--- src/rtl/spike_aer_encoder.sv ---
// Purpose : serialise a parallel spike vector into a one-event-per-cycle AER stream {addr, ts}.
// Latency : 2 edges from capturing a vector to its first event showing on aer_valid.
// Backpr. : valid/ready at the output; a full FIFO stalls the scanner, which holds its pending bits.
//
// Ports: clk, rst (async active-low), en (capture enable + timestamp advance), spikes_in,
//        aer_valid/aer_ready/aer_addr/aer_ts (FWFT event FIFO head), busy (scan in progress),
//        drop_count (vectors discarded while scanning).
// Optional feature: define SPIKE_AER_DROP_COUNT_EN to build the 16-bit saturating drop counter;
// otherwise drop_count is tied to 0. Vectors arriving mid-scan are discarded either way.

// Purpose : generic first-word-fall-through FIFO.
// Latency : a push is visible at the head on the edge after it is written.
// Backpr. : pushes are ignored when full, pops are ignored when empty.
module spike_aer_fifo #(
  parameter int WIDTH = 8,
  parameter int DEPTH = 16
) (
  input  logic             clk,
  input  logic             rst,
  input  logic             push,
  input  logic [WIDTH-1:0] push_dat,
  input  logic             pop,
  output logic [WIDTH-1:0] head_dat,
  output logic             empty,
  output logic             full
);
  localparam int AW = $clog2(DEPTH);

  logic [WIDTH-1:0] mem [DEPTH];
  logic [AW-1:0]    wr_ptr;
  logic [AW-1:0]    rd_ptr;
  logic [AW:0]      count;
  logic             do_push;
  logic             do_pop;

  assign empty   = (count == '0);
  assign full    = (count == (AW+1)'(DEPTH));
  assign do_push = push && !full;
  assign do_pop  = pop && !empty;
  // Storage is not reset, so the head reads as zero while empty.
  assign head_dat = empty ? '0 : mem[rd_ptr];

  always_ff @(posedge clk or negedge rst) begin
    if (!rst) begin
      wr_ptr <= '0;
      rd_ptr <= '0;
      count  <= '0;
    end else begin
      if (do_push) wr_ptr <= wr_ptr + AW'(1);
      if (do_pop)  rd_ptr <= rd_ptr + AW'(1);
      case ({do_push, do_pop})
        2'b10:   count <= count + (AW+1)'(1);
        2'b01:   count <= count - (AW+1)'(1);
        default: count <= count;
      endcase
    end
  end

  // A write never lands on the head slot while not full, so the head stays stable under stall.
  always_ff @(posedge clk) begin
    if (do_push) mem[wr_ptr] <= push_dat;
  end
endmodule

module spike_aer_encoder #(
  parameter int NUM_SPIKES = 32,
  parameter int FIFO_DEPTH = 16,
  parameter int TS_WIDTH   = 16,
  parameter int ADDR_W     = $clog2(NUM_SPIKES)
) (
  input  logic                  clk,
  input  logic                  rst,
  input  logic                  en,
  input  logic [NUM_SPIKES-1:0] spikes_in,
  output logic                  aer_valid,
  input  logic                  aer_ready,
  output logic [ADDR_W-1:0]     aer_addr,
  output logic [TS_WIDTH-1:0]   aer_ts,
  output logic                  busy,
  output logic [15:0]           drop_count
);
  typedef enum logic {IDLE, SCAN} state_t;

  typedef struct packed {
    logic [ADDR_W-1:0]   addr;
    logic [TS_WIDTH-1:0] ts;
  } event_t;

  state_t                state, state_nxt;
  logic [NUM_SPIKES-1:0] pending, pending_nxt, pending_clr;
  logic [TS_WIDTH-1:0]   ts, cap_ts, cap_ts_nxt;
  logic [ADDR_W-1:0]     scan_idx;
  logic                  push;
  logic                  fifo_empty, fifo_full;
  event_t                push_ev, head_ev;

  // Free-running capture timestamp, frozen while en is low.
  always_ff @(posedge clk or negedge rst) begin
    if (!rst)    ts <= '0;
    else if (en) ts <= ts + TS_WIDTH'(1);
  end

  // Lowest set bit wins: scan downwards so the last match is the smallest index.
  always_comb begin
    scan_idx = '0;
    for (int i = NUM_SPIKES - 1; i >= 0; i--) begin
      if (pending[i]) scan_idx = ADDR_W'(i);
    end
  end

  // x & (x-1) clears exactly the lowest set bit.
  assign pending_clr = pending & (pending - NUM_SPIKES'(1));

  always_ff @(posedge clk or negedge rst) begin
    if (!rst) begin
      state   <= IDLE;
      pending <= '0;
      cap_ts  <= '0;
    end else begin
      state   <= state_nxt;
      pending <= pending_nxt;
      cap_ts  <= cap_ts_nxt;
    end
  end

  always_comb begin
    state_nxt   = state;
    pending_nxt = pending;
    cap_ts_nxt  = cap_ts;
    push        = 1'b0;
    case (state)
      IDLE: begin
        if (en && (spikes_in != '0)) begin
          pending_nxt = spikes_in;
          cap_ts_nxt  = ts;
          state_nxt   = SCAN;
        end
      end
      SCAN: begin
        if (!fifo_full) begin
          push        = 1'b1;
          pending_nxt = pending_clr;
          if (pending_clr == '0) state_nxt = IDLE;
        end
      end
      default: state_nxt = IDLE;
    endcase
  end

  assign push_ev = '{addr: scan_idx, ts: cap_ts};

  spike_aer_fifo #(
    .WIDTH($bits(event_t)),
    .DEPTH(FIFO_DEPTH)
  ) u_fifo (
    .clk      (clk),
    .rst      (rst),
    .push     (push),
    .push_dat (push_ev),
    .pop      (aer_ready),
    .head_dat (head_ev),
    .empty    (fifo_empty),
    .full     (fifo_full)
  );

  assign aer_valid = !fifo_empty;
  assign aer_addr  = head_ev.addr;
  assign aer_ts    = head_ev.ts;
  assign busy      = (state == SCAN);

`ifdef SPIKE_AER_DROP_COUNT_EN
  logic [15:0] drop_cnt;

  // Counts every offered vector seen while scanning, including the final-push edge.
  always_ff @(posedge clk or negedge rst) begin
    if (!rst) begin
      drop_cnt <= '0;
    end else if ((state == SCAN) && en && (spikes_in != '0) && (drop_cnt != 16'hFFFF)) begin
      drop_cnt <= drop_cnt + 16'd1;
    end
  end

  assign drop_count = drop_cnt;
`else
  assign drop_count = '0;
`endif
endmodule
--- config.mk ---
export PLATFORM = asap7
export DESIGN_NAME = spike_aer_encoder
export DESIGN_NICKNAME = d
export VERILOG_FILES = /design/src/rtl/spike_aer_encoder.sv
export SDC_FILE = /design/constraint.sdc
export NUM_CORES = 1
export LEC_CHECK = 0
export BUFFER_PORTS_ARGS = -buffer_cell BUFx2_ASAP7_75t_R
export CAP_MARGIN = 20
export CORE_ASPECT_RATIO = 0.9
export CORE_UTILIZATION = 62
export CORNER = TC
export DETAILED_ROUTE_END_ITERATION = 7
export PLACE_DENSITY = 0.82
export REMOVE_ABC_BUFFERS = 1
export SYNTH_ARGS = -nofsm -noshare
export SYNTH_HDL_FRONTEND = slang
export SYNTH_SLANG_ARGS = --single-unit
--- constraint.sdc ---
# times in ps, capacitances in fF
create_clock -name clk -period 465 [get_ports clk]
set_input_delay 93 -clock clk [delete_from_list [all_inputs] [get_ports clk]]
set_output_delay 93 -clock clk [all_outputs]
set_load 5 [all_outputs]
==> impl_metrics.csv, run 1 <==
group,metric,value,unit
run_status,status,"finished, violations left",
run_status,violations,"setup timing",
cells_and_area,regArea,127.5,µm²
timing,hold_slack,20.23,ps
clocking,clock_latency,94,ps
floorplan,core-area,473.2,µm²
floorplan,die_y,22.80,µm
synth,syn_avg_cell_area,0.1274,µm²
worst_setup_path,r2r_cells,9,
synth,synthArstFlopShare,0.1884,
global_routing,first_global_vias,18650,
global_routing,grt_pass1_wl,9.740,mm
clocking,cts-buffers-inserted,22,
worst_setup_path,arrival,414,ps
worst_setup_path,cp_data_required_time,372,ps
synth,ys_ff_latch,414,
global_routing,track_usage,0.1304,
drt,firstDrtPassIters,4,
floorplan,num_rows,76,
timing,setup_tns,-721.0,ps
clocking,cts_buffer_depth,3,
run,maxCapViolCount,0,
timing,hold_viol_final,0,
timing,report.final.setup_viol,21,
placed_design,io_buffers,58,
min_path,hold_path_depth,2,
pwr,peakVddDrop,6.954,mV
synth,synth_ff_type,"DFFHQNx1",
clocking,cts_tree,"done",
global_routing,grt_remaining_overflow,0,
worst_setup_path,setup.worst_path.class,"flop to output pin",
drt,drt-total-wl,6.279,mm
min_path,hold-path-endpoint,"pending[17]$_DFFE_PN0P_",
synth,syn_area,298.0,µm²
worst_setup_path,crit_fanout,38,
cells_and_area,multi_input_comb_area,148.0,µm²
worst_setup_path,path_common_cell,"BUFx12f",
cells_and_area,n_fill_cell,2340,
worst_setup_path,crit_path_end_kind,"output pin",
global_routing,grt_start_max_net_pins,61,
cells_and_area,nets,2431,
synth,yosys.cell_count.top_type,"NAND2x1",
clocking,clk_pin_slew,17,ps
drt,wl_per_cell,2.452,µm
cells_and_area,synthToLayoutAreaGrowth,6.903,%
timing,finalWorstSetupSlack,-42.20,ps
floorplan,die_area,572.4,µm²
timing,rsz0062_at_grt,"true",
drt,ant_nets,0,
synth,ys_top_cells_by_count,"NAND2x1 (380), OA21x2 (339), DFFHQNx1 (336)",
timing,slew_headroom,0.4958,
timing,drv_slew,0,
placed_design,hpwl,3.805,mm
pwr,power.density,21690,nW/µm²
clocking,htreeDepth,1,
worst_setup_path,cp_cell_sequence,"BUFx6f, BUFx12f, BUFx12f, NAND2x1, OA211x2, OR3x1, AND3x1, OA21x2, BUFx3",
clocking,cts_sinks,414,
placed_design,gp_congestion,0.5594,
drt,vias,20920,
clocking,hold_buffers,0,
floorplan,die_w,25.11,µm
timing,period_share,1.091,
drt,drt_iter0_drc,505,
worst_setup_path,r2r-start,"u_fifo.count[2]$_DFFE_PN0P_",
cells_and_area,final_layout_size_suffix_gt1_frac,0.3495,
synth,yosysSeqAreaShare,0.4280,
synth,ys_types,32,
worst_setup_path,cp_slowest_stage_delay,67,ps
min_path,min_from,"spikes_in[17]",
synth,post-synth-top-area-cell,"DFFHQNx1",
synth,synth_top_area_frac,0.3288,
floorplan,initial_core_util,0.6298,
cells_and_area,postLayoutCoreUtil,0.6733,
worst_setup_path,r2r_setup_slack,39,ps
timing,post-route-min-period,507.2,ps
clocking,cts-root-buf,"BUFx8",
timing,clock_skew,10.10,ps
floorplan,ios,75,
worst_setup_path,cp-start-kind,"flop",
pwr,p_leak,260.5,nW
pwr,power,6.910,mW
worst_setup_path,worst_path_max_delay_cell,"DFFASRHQNx1",
timing,fmax,1972,MHz
synth,ys_warn_count,1,
synth,synth_area_leaders,"DFFHQNx1 (33%), OA21x2 (12%), NAND2x1 (11%)",
cells_and_area,diodes,0,
min_path,min_path_type,"input port to flop",
drt,vias_per_cell,8.167,
worst_setup_path,r2r-end,"u_fifo.mem[9][18]$_DFFE_PP_",
timing,max_slew.worst_pin.slew,161.4,ps
synth,syn-instance-count,2340,
drt,drc,0,
registers in the layout, summed over array words and instances (netlist names):
register	flops
pending	32
u_fifo.mem	336
ts	16
busy	1
u_fifo.rd_ptr	4
u_fifo.count	5
cap_ts	16
u_fifo.wr_ptr	4
layout make-up:
| cell class | count | share of cell area |
|---|---|---|
| Clock buffer | 34 | 0.02654 |
| Tie cell | 94 | 0.01291 |
| Clock inverter | 6 | 0.001510 |
| Inverter | 199 | 0.02760 |
| Multi-Input combinational cell | 1526 | 0.4646 |
| Timing Repair Buffer | 136 | 0.05259 |
| Sequential cell | 414 | 0.4004 |
| Tap cell | 152 | 0.01391 |
metal layers:
metal | GRT usage | wire length, µm | up-vias
M7 | 0 | 0 | -
M6 | 0 | 0 | 0
M5 | 0.01366 | 108 | 2
M4 | 0.02143 | 854 | 101
M3 | 0.2751 | 3091 | 1430
M2 | 0.3214 | 2224 | 11610
M1 | - | - | 7778
metrics by stage:
step,cells,cell area (µm²),setup slack [ps]
floorplan,2233,287.5,-1319
global placement,2504,303.3,14.58
detailed placement,2504,303.3,11.13
CTS,2559,317.7,-41.22
global route,2561,318.6,-54.71
finish,2561,318.6,-42.20
how the worst max path moves through the flow:
stage	startpoint	end	slack [ps]	cells past startpoint
after global placement	en	ts[15]$_DFFE_PN0P_	15	9
after global routing	u_fifo.rd_ptr[0]$_DFFE_PN0P_	aer_addr[0]	-55	10
after detailed placement	en	ts[15]$_DFFE_PN0P_	11	9
after floorplan	u_fifo.rd_ptr[0]$_DFFE_PN0P_	aer_addr[1]	-1319	7
final	u_fifo.rd_ptr[0]$_DFFE_PN0P_	aer_addr[0]	-42	9
after CTS	u_fifo.rd_ptr[0]$_DFFE_PN0P_	aer_ts[3]	-41	10
critical path, delay by kind of cell (launching register included):
family                 cells  cell delay [ps]
buffers and inverters      4              115
flip-flops                 1               67
AO/OA/AOI/OAI              2               62
AND/OR/NAND/NOR            3               60
cells by family after synthesis:
family | synth area share
AO/OA/AOI/OAI | 0.2601
AND/OR/NAND/NOR | 0.2192
adder cells (fa/ha/maj) | 0.003572
buffers and inverters | 0.07799
flip-flops | 0.4280
other | 0.0002936
XOR/XNOR | 0.01076
cells in the final DEF (no fill, tap or decap), types with 14 or more instances in the layout:
cell / count
NAND2x1: 379
INVx1: 196
AND2x2: 108
OAI21x1: 24
AND2x4: 14
NOR2x1: 61
DFFASRHQNx1: 78
OR3x1: 72
OR2x2: 19
TIELOx1: 16
AO21x1: 219
BUFx6f: 38
TIEHIx1: 78
AND3x1: 53
OA211x2: 153
DFFHQNx1: 336
OA21x2: 339
BUFx2: 41
AND4x1: 14
BUFx16f: 24
BUFx3: 41
repair_timing:
action / in CTS / in global routing
setup buffers: 6 / 3
cloned: 9 / 0
resized for setup: 78 / 24
setup endpoints to repair: 21 / 21
pin swaps: 10 / 8
power breakdown:
| group | internal [mW] | switching (mW) | leakage (nW) |
|---|---|---|---|
| Clock | 0.381 | 0.364 | 13.5 |
| Combinational | 2.00 | 1.79 | 157 |
| Sequential | 1.98 | 0.400 | 90.1 |
| Total | 4.36 | 2.55 | 260 |
Note: power is estimated with default switching activity, not from simulation.
==> inputs of run 2 (changes only) <==
- REMOVE_ABC_BUFFERS: 1 -> unset
==> impl_metrics.csv, run 2 (synthesis results as in run 1) <==
group,metric,value,unit
run_status,status,"finished, violations left",
run_status,violations,"setup timing",
drt,drc,0,
worst_setup_path,setup.worst_path.class,"flop to output pin",
timing,slew_headroom,0.4042,
drt,wl_m3,3.084,mm
placed_design,place_inst,2499,
pwr,pwr-share-comb,0.544,
cells_and_area,reg_top3,"u_fifo.mem (336), pending (32)",
drt,drt-total-wl,6.403,mm
timing,period_share,1.155,
clocking,clk_pin_slew,19,ps
timing,rsz0062_at_grt,"true",
timing,drv_slew,0,
cells_and_area,layout_common_cells,"NAND2x1 (379), OA21x2 (339), DFFHQNx1 (336), AO21x1 (219), INVx1 (197)",
min_path,min_path_type,"input port to async pin",
floorplan,die_area,572.4,µm²
timing,hold_slack,14.73,ps
clocking,cts_tree,"done",
floorplan,num_rows,76,
cells_and_area,largest_reg_flops,336,
clocking,htreeDepth,1,
timing,post-route-min-period,537.0,ps
cells_and_area,diodes,0,
pwr,power.density,21800,nW/µm²
cells_and_area,final_common_cell,"NAND2x1",
cells_and_area,largest-register,"u_fifo.mem",
pwr,netSwitchingFraction,0.3709,
global_routing,first_global_vias,18720,
worst_setup_path,cp_data_required_time,372,ps
clocking,cts-buffers-inserted,22,
drt,ant_nets,0,
floorplan,ios,75,
worst_setup_path,worst-path-stages,8,
timing,hold_viol_final,0,
drt,drt-m2-wl,2.268,mm
clocking,clock_latency,94,ps
pwr,peakVddDrop,8.383,mV
cells_and_area,postLayoutCoreUtil,0.6717,
drt,firstDrtPassIters,4,
worst_setup_path,arrival,444,ps
timing,fmax,1862,MHz
placed_design,io_buffers,58,
placed_design,hpwl,3.841,mm
timing,max_slew.worst_pin.slew,190.6,ps
pwr,p_seq_frac,0.343,
clocking,cts-root-buf,"BUFx8",
worst_setup_path,cp_slowest_stage_delay,84,ps
drt,vias_per_cell,8.175,
pwr,p_clk_frac,0.113,
worst_setup_path,crit_fanout,81,
pwr,switchingPower,2.570,mW
drt,drt_iter0_drc,515,
worst_setup_path,cp-startpoint,"u_fifo.rd_ptr[1]$_DFFE_PN0P_",
cells_and_area,synthToLayoutAreaGrowth,6.649,%
placed_design,gp_congestion,0.5786,
placed_design,dpl_worst_slack,11.77,ps
timing,finalWorstSetupSlack,-72.04,ps
drt,route.m4.wl,920,µm
cells_and_area,n_fill_cell,2331,
floorplan,die_w,25.11,µm
worst_setup_path,worst_path_max_delay_cell,"OA211x2",
worst_setup_path,cp-start-kind,"flop",
worst_setup_path,r2r-start,"u_fifo.count[2]$_DFFE_PN0P_",
global_routing,grt_remaining_overflow,0,
cells_and_area,final_layout_size_suffix_gt1_frac,0.3491,
timing,setup_tns,-1196,ps
worst_setup_path,critPathTopFamily,"compound AO/OA/AOI/OAI gates",
pwr,p_leak,258.3,nW
run,maxCapViolCount,0,
pwr,internal_power,4.359,mW
worst_setup_path,worst-path-buf-inv,4,
floorplan,core-area,473.2,µm²
worst_setup_path,crit_path_end_kind,"output pin",
cells_and_area,nets,2431,
worst_setup_path,r2r_cells,7,
floorplan,initial_core_util,0.6298,
timing,clock_skew,9.920,ps
floorplan,die_y,22.80,µm
clocking,cts_sinks,414,
global_routing,track_usage,0.1336,
drt,vias,20940,
global_routing,grt_start_max_net_pins,82,
timing,report.final.setup_viol,21,
clocking,cts_buffer_depth,3,
cells_and_area,fin_cells,2561,
global_routing,grt_pass1_wl,9.931,mm
worst_setup_path,cp_cell_sequence,"BUFx10, OA211x2, INVx1, OA211x2, OR3x1, INVx1, OA21x2, BUFx3",
drt,wl_per_cell,2.500,µm
[run 2: cell count changes in the layout (fill, tap and decap cells not counted), sizes merged]
cell,before,now
BUF,170,168
INV,205,207
[run 2: timing repair]
item	CTS	global route
hold buffers	0	0
pin swaps	21	1
resized for setup	99	8
gates cloned	12	0
endpoints found under the setup margin	21	21
setup buffers	10	0
[run 2: metal layers]
layer	part of all wire	track usage	up-vias
M5	0.020	0.01781	2
M6	0	0	2
M7	0	0	-
M2	0.35	0.3290	11490
M4	0.14	0.02337	103
M3	0.48	0.2786	1564
M1	-	-	7778
[run 2: power by group through the flow]
stage                     logic (mW)  clock network (mW)  registers, mW
after global placement          3.47                   0           2.40
after floorplan                 3.17                   0           2.34
final                           3.77               0.784           2.37
after detailed placement        3.50                   0           2.41
after global routing            3.92               0.812           2.40
after CTS                       3.74               0.782           2.37
[run 2: area by class of cell]
class	instances	area, µm²	share of cell area
clock buffer	32	8.923	0.02808
clock inverter	8	0.6561	0.002064
inverter	199	8.821	0.02775
multi-input combinational	1526	147.7	0.4648
sequential	414	127.5	0.4013
tap	152	4.432	0.01395
tie	94	4.112	0.01294
timing repair buffer	136	15.62	0.04913
[run 2: worst paths after layout]
| check | endpoint | slack [ps] |
|---|---|---|
| max | aer_ts[4] | -72 |
| min in group clk | pending[6]$_DFFE_PN0P_ | 19 |
| max in group asynchronous | pending[21]$_DFFE_PN0P_ | 339 |
| min reg2reg | u_fifo.mem[10][8]$_DFFE_PP_ | 64 |
| max reg2reg | u_fifo.mem[10][14]$_DFFE_PP_ | 44 |
| min | ts[9]$_DFFE_PN0P_ | 15 |
[run 2: through the flow]
stage	total power, mW	instance area, µm²
after global placement	5.865	302.0
after detailed placement	5.910	302.0
after global routing	7.133	317.8
after floorplan	5.506	302.0
final	6.929	317.8
after CTS	6.895	317.5
[run 2: worst reg2reg max path: cells and delay by family (launching register included)]
family | cells | stage delay (ps)
AO/OA/AOI/OAI | 1 | 60
AND/OR/NAND/NOR | 5 | 200
buffers and inverters | 1 | 65
flip-flops | 1 | 80
==> inputs of run 3 (changes only) <==
- ABC_AREA: unset -> 1
==> impl_metrics.csv, run 3 <==
group,metric,value,unit
run_status,status,"finished, violations left",
run_status,violations,"setup timing",
clocking,cts-buffers-inserted,22,
worst_setup_path,worst-path-stages,10,
pwr,power,6.094,mW
cells_and_area,fin_cells,2371,
timing,fmax,1984,MHz
synth,syn_area,281.9,µm²
worst_setup_path,crit_fanout,7,
worst_setup_path,r2r_setup_slack,21,ps
pwr,power.density,20130,nW/µm²
clocking,hold_buffers,0,
cells_and_area,largest_reg_flops,336,
cells_and_area,diodes,0,
timing,max_slew.worst_pin.slew,196.9,ps
timing,drv_slew,0,
cells_and_area,final_layout_size_suffix_gt1_frac,0.2281,
drt,drt_iter0_drc,590,
timing,finalWorstSetupSlack,-38.92,ps
drt,drt-m2-wl,2.171,mm
worst_setup_path,r2r-start,"u_fifo.count[2]$_DFFE_PN0P_",
worst_setup_path,setup.worst_path.class,"flop to output pin",
worst_setup_path,arrival,411,ps
timing,setup_tns,-655.5,ps
synth,ys_top_cells_by_count,"AO21x1 (517), DFFHQNx1 (336), NOR2x1 (318)",
synth,syn_avg_cell_area,0.1328,µm²
drt,firstDrtPassIters,4,
worst_setup_path,cp_slowest_stage_delay,66,ps
floorplan,num_rows,74,
clocking,cts_buffer_depth,3,
cells_and_area,reg_top3,"u_fifo.mem (336), pending (32)",
pwr,p_leak,243.6,nW
global_routing,grt_start_max_net_pins,50,
min_path,min_path_type,"input port to async pin",
timing,slew_headroom,0.3846,
pwr,peakVddDrop,6.824,mV
placed_design,place_inst,2297,
clocking,cts-root-buf,"BUFx8",
floorplan,die_area,544.0,µm²
cells_and_area,final_common_cell,"AO21x1",
cells_and_area,layout_common_cells,"AO21x1 (517), DFFHQNx1 (336), NOR2x1 (316), OA21x2 (118), INVx1 (96)",
synth,ys_types,42,
synth,synth_area_leaders,"DFFHQNx1 (35%), AO21x1 (16%), DFFASRHQNx1 (10%)",
worst_setup_path,crit_path_end_kind,"output pin",
floorplan,ios,75,
worst_setup_path,cp_cell_sequence,"BUFx3, INVx4, NOR2x2, INVx5, BUFx6f, OA21x2, OA211x2, OR3x1, AOI21x1, BUFx3",
worst_setup_path,worst-path-buf-inv,5,
worst_setup_path,cp-start-kind,"flop",
worst_setup_path,r2r-end,"u_fifo.mem[8][8]$_DFFE_PP_",
synth,yosys.cell_count.top_type,"AO21x1",
clocking,clock_latency,94,ps
clocking,htreeDepth,1,
cells_and_area,largest-register,"u_fifo.mem",
synth,synth_ff_type,"DFFHQNx1",
floorplan,initial_core_util,0.6295,
drt,vias_per_cell,8.251,
drt,drt-total-wl,6.269,mm
global_routing,first_global_vias,17700,
clocking,cts_sinks,414,
synth,ys_ff_latch,414,
synth,synthArstFlopShare,0.1884,
synth,yosysSeqAreaShare,0.4525,
drt,drc,0,
cells_and_area,fin_area,302.8,µm²
cells_and_area,nets,2245,
worst_setup_path,cp-startpoint,"u_fifo.rd_ptr[0]$_DFFE_PN0P_",
global_routing,track_usage,0.1373,
placed_design,io_buffers,58,
floorplan,core-area,447.8,µm²
synth,post-synth-top-area-cell,"DFFHQNx1",
drt,route.m4.wl,869,µm
global_routing,grt_remaining_overflow,0,
placed_design,hpwl,3.697,mm
drt,wl_m3,3.098,mm
synth,ys_warn_count,1,
global_routing,grt_pass1_wl,9.495,mm
worst_setup_path,path_common_cell,"BUFx3",
timing,clock_skew,9.701,ps
floorplan,die_y,22.23,µm
synth,syn-instance-count,2123,
drt,vias,19560,
cells_and_area,synthToLayoutAreaGrowth,7.407,%
timing,rsz0062_at_grt,"true",
clocking,cts_tree,"done",
synth,synth_top_area_frac,0.3476,
timing,hold_viol_final,0,
worst_setup_path,r2r_cells,10,
clocking,clk_pin_slew,18,ps
drt,wl_per_cell,2.644,µm
timing,period_share,1.084,
run,maxCapViolCount,0,
timing,report.final.setup_viol,21,
floorplan,die_w,24.48,µm
drt,ant_nets,0,
worst_setup_path,cp_data_required_time,372,ps
timing,post-route-min-period,503.9,ps
worst_setup_path,critPathTopFamily,"buffers and inverters",
worst_setup_path,worst_path_max_delay_cell,"DFFASRHQNx1",
placed_design,gp_congestion,0.5837,
placed_design,placed_area,287.3,µm²
timing,hold_slack,16.75,ps
run 3: changes by cell type after synthesis, sizes merged, moves of 30 or more:
| cell | change |
|---|---|
| OA211 | -87 |
| AO21 | +299 |
| INV | -95 |
| NOR2 | +259 |
| NAND2 | -344 |
| AND2 | -32 |
| OR3 | -30 |
| AOI21 | +78 |
| OA21 | -221 |
run 3: layout make-up:
| class | count | area [µm²] |
|---|---|---|
| clock buffers | 32 | 7.946 |
| clock inverters | 8 | 0.8311 |
| fillers | 2147 | 145.0 |
| inverters | 104 | 4.797 |
| multi-input cells | 1422 | 136.4 |
| flip-flops and latches | 414 | 127.5 |
| well taps | 148 | 4.316 |
| tie cells | 94 | 4.112 |
| repair buffers | 147 | 16.65 |
| repair inverters | 2 | 0.1458 |
run 3: worst max path at each step:
| stage | endpoint |
|---|---|
| 2_1_floorplan | u_fifo.count[3]$_DFFE_PN0P_ |
| 6_report | aer_ts[15] |
| 5_1_grt | aer_ts[11] |
| 4_1_cts | aer_ts[11] |
| 3_5_place_dp | ts[15]$_DFFE_PN0P_ |
| 3_3_place_gp | ts[15]$_DFFE_PN0P_ |
run 3: stage by stage:
step / util / setup slack [ps]
after floorplan: - / 56.84
after global placement: 0.6417 / 14.79
after detailed placement: 0.6417 / 7.486
after CTS: 0.6750 / -30.60
after global routing: 0.6762 / -47.72
final: 0.6762 / -38.92
run 3: where the power goes:
part	internal [mW]	switching (mW)	leakage (nW)	total [mW]
combinational	1.53	1.57	141	3.10
sequential	1.92	0.343	90.0	2.26
clock	0.361	0.365	12.9	0.726
total	3.81	2.28	244	6.09
run 3: what timing repair did:
item | 4_1_cts | 5_1_grt
setup buffers | 15 | 2
setup endpoints to repair | 21 | 22
pin swaps | 25 | 26
gates cloned | 16 | 1
resized for setup | 82 | 9
run 3: worst register-to-register path, delay by kind of cell, from the launching register on:
family                 cells  stage delay [ps]
AND/OR/NAND/NOR            7              255
AO/OA/AOI/OAI              1               25
buffers and inverters      2               81
flip-flops                 1               77
run 3: kinds of logic after synthesis:
family | Yosys count | share of synthesized area
compound gates | 866 | 0.3007
simple gates | 530 | 0.1676
flops | 414 | 0.4525
buf+inv | 285 | 0.06367
xor+xnor | 24 | 0.01371
fa+ha+maj | 2 | 0.001448
other cells | 2 | 0.0003104
run 3: routing by layer:
layer / vias to the layer above / GRT usage / part of all wire
M7: - / 0 / 0
M6: 0 / 0 / 0.00016
M5: 2 / 0.01775 / 0.021
M4: 132 / 0.02604 / 0.14
M3: 1477 / 0.2906 / 0.49
M2: 10690 / 0.3327 / 0.35
M1: 7262 / - / -
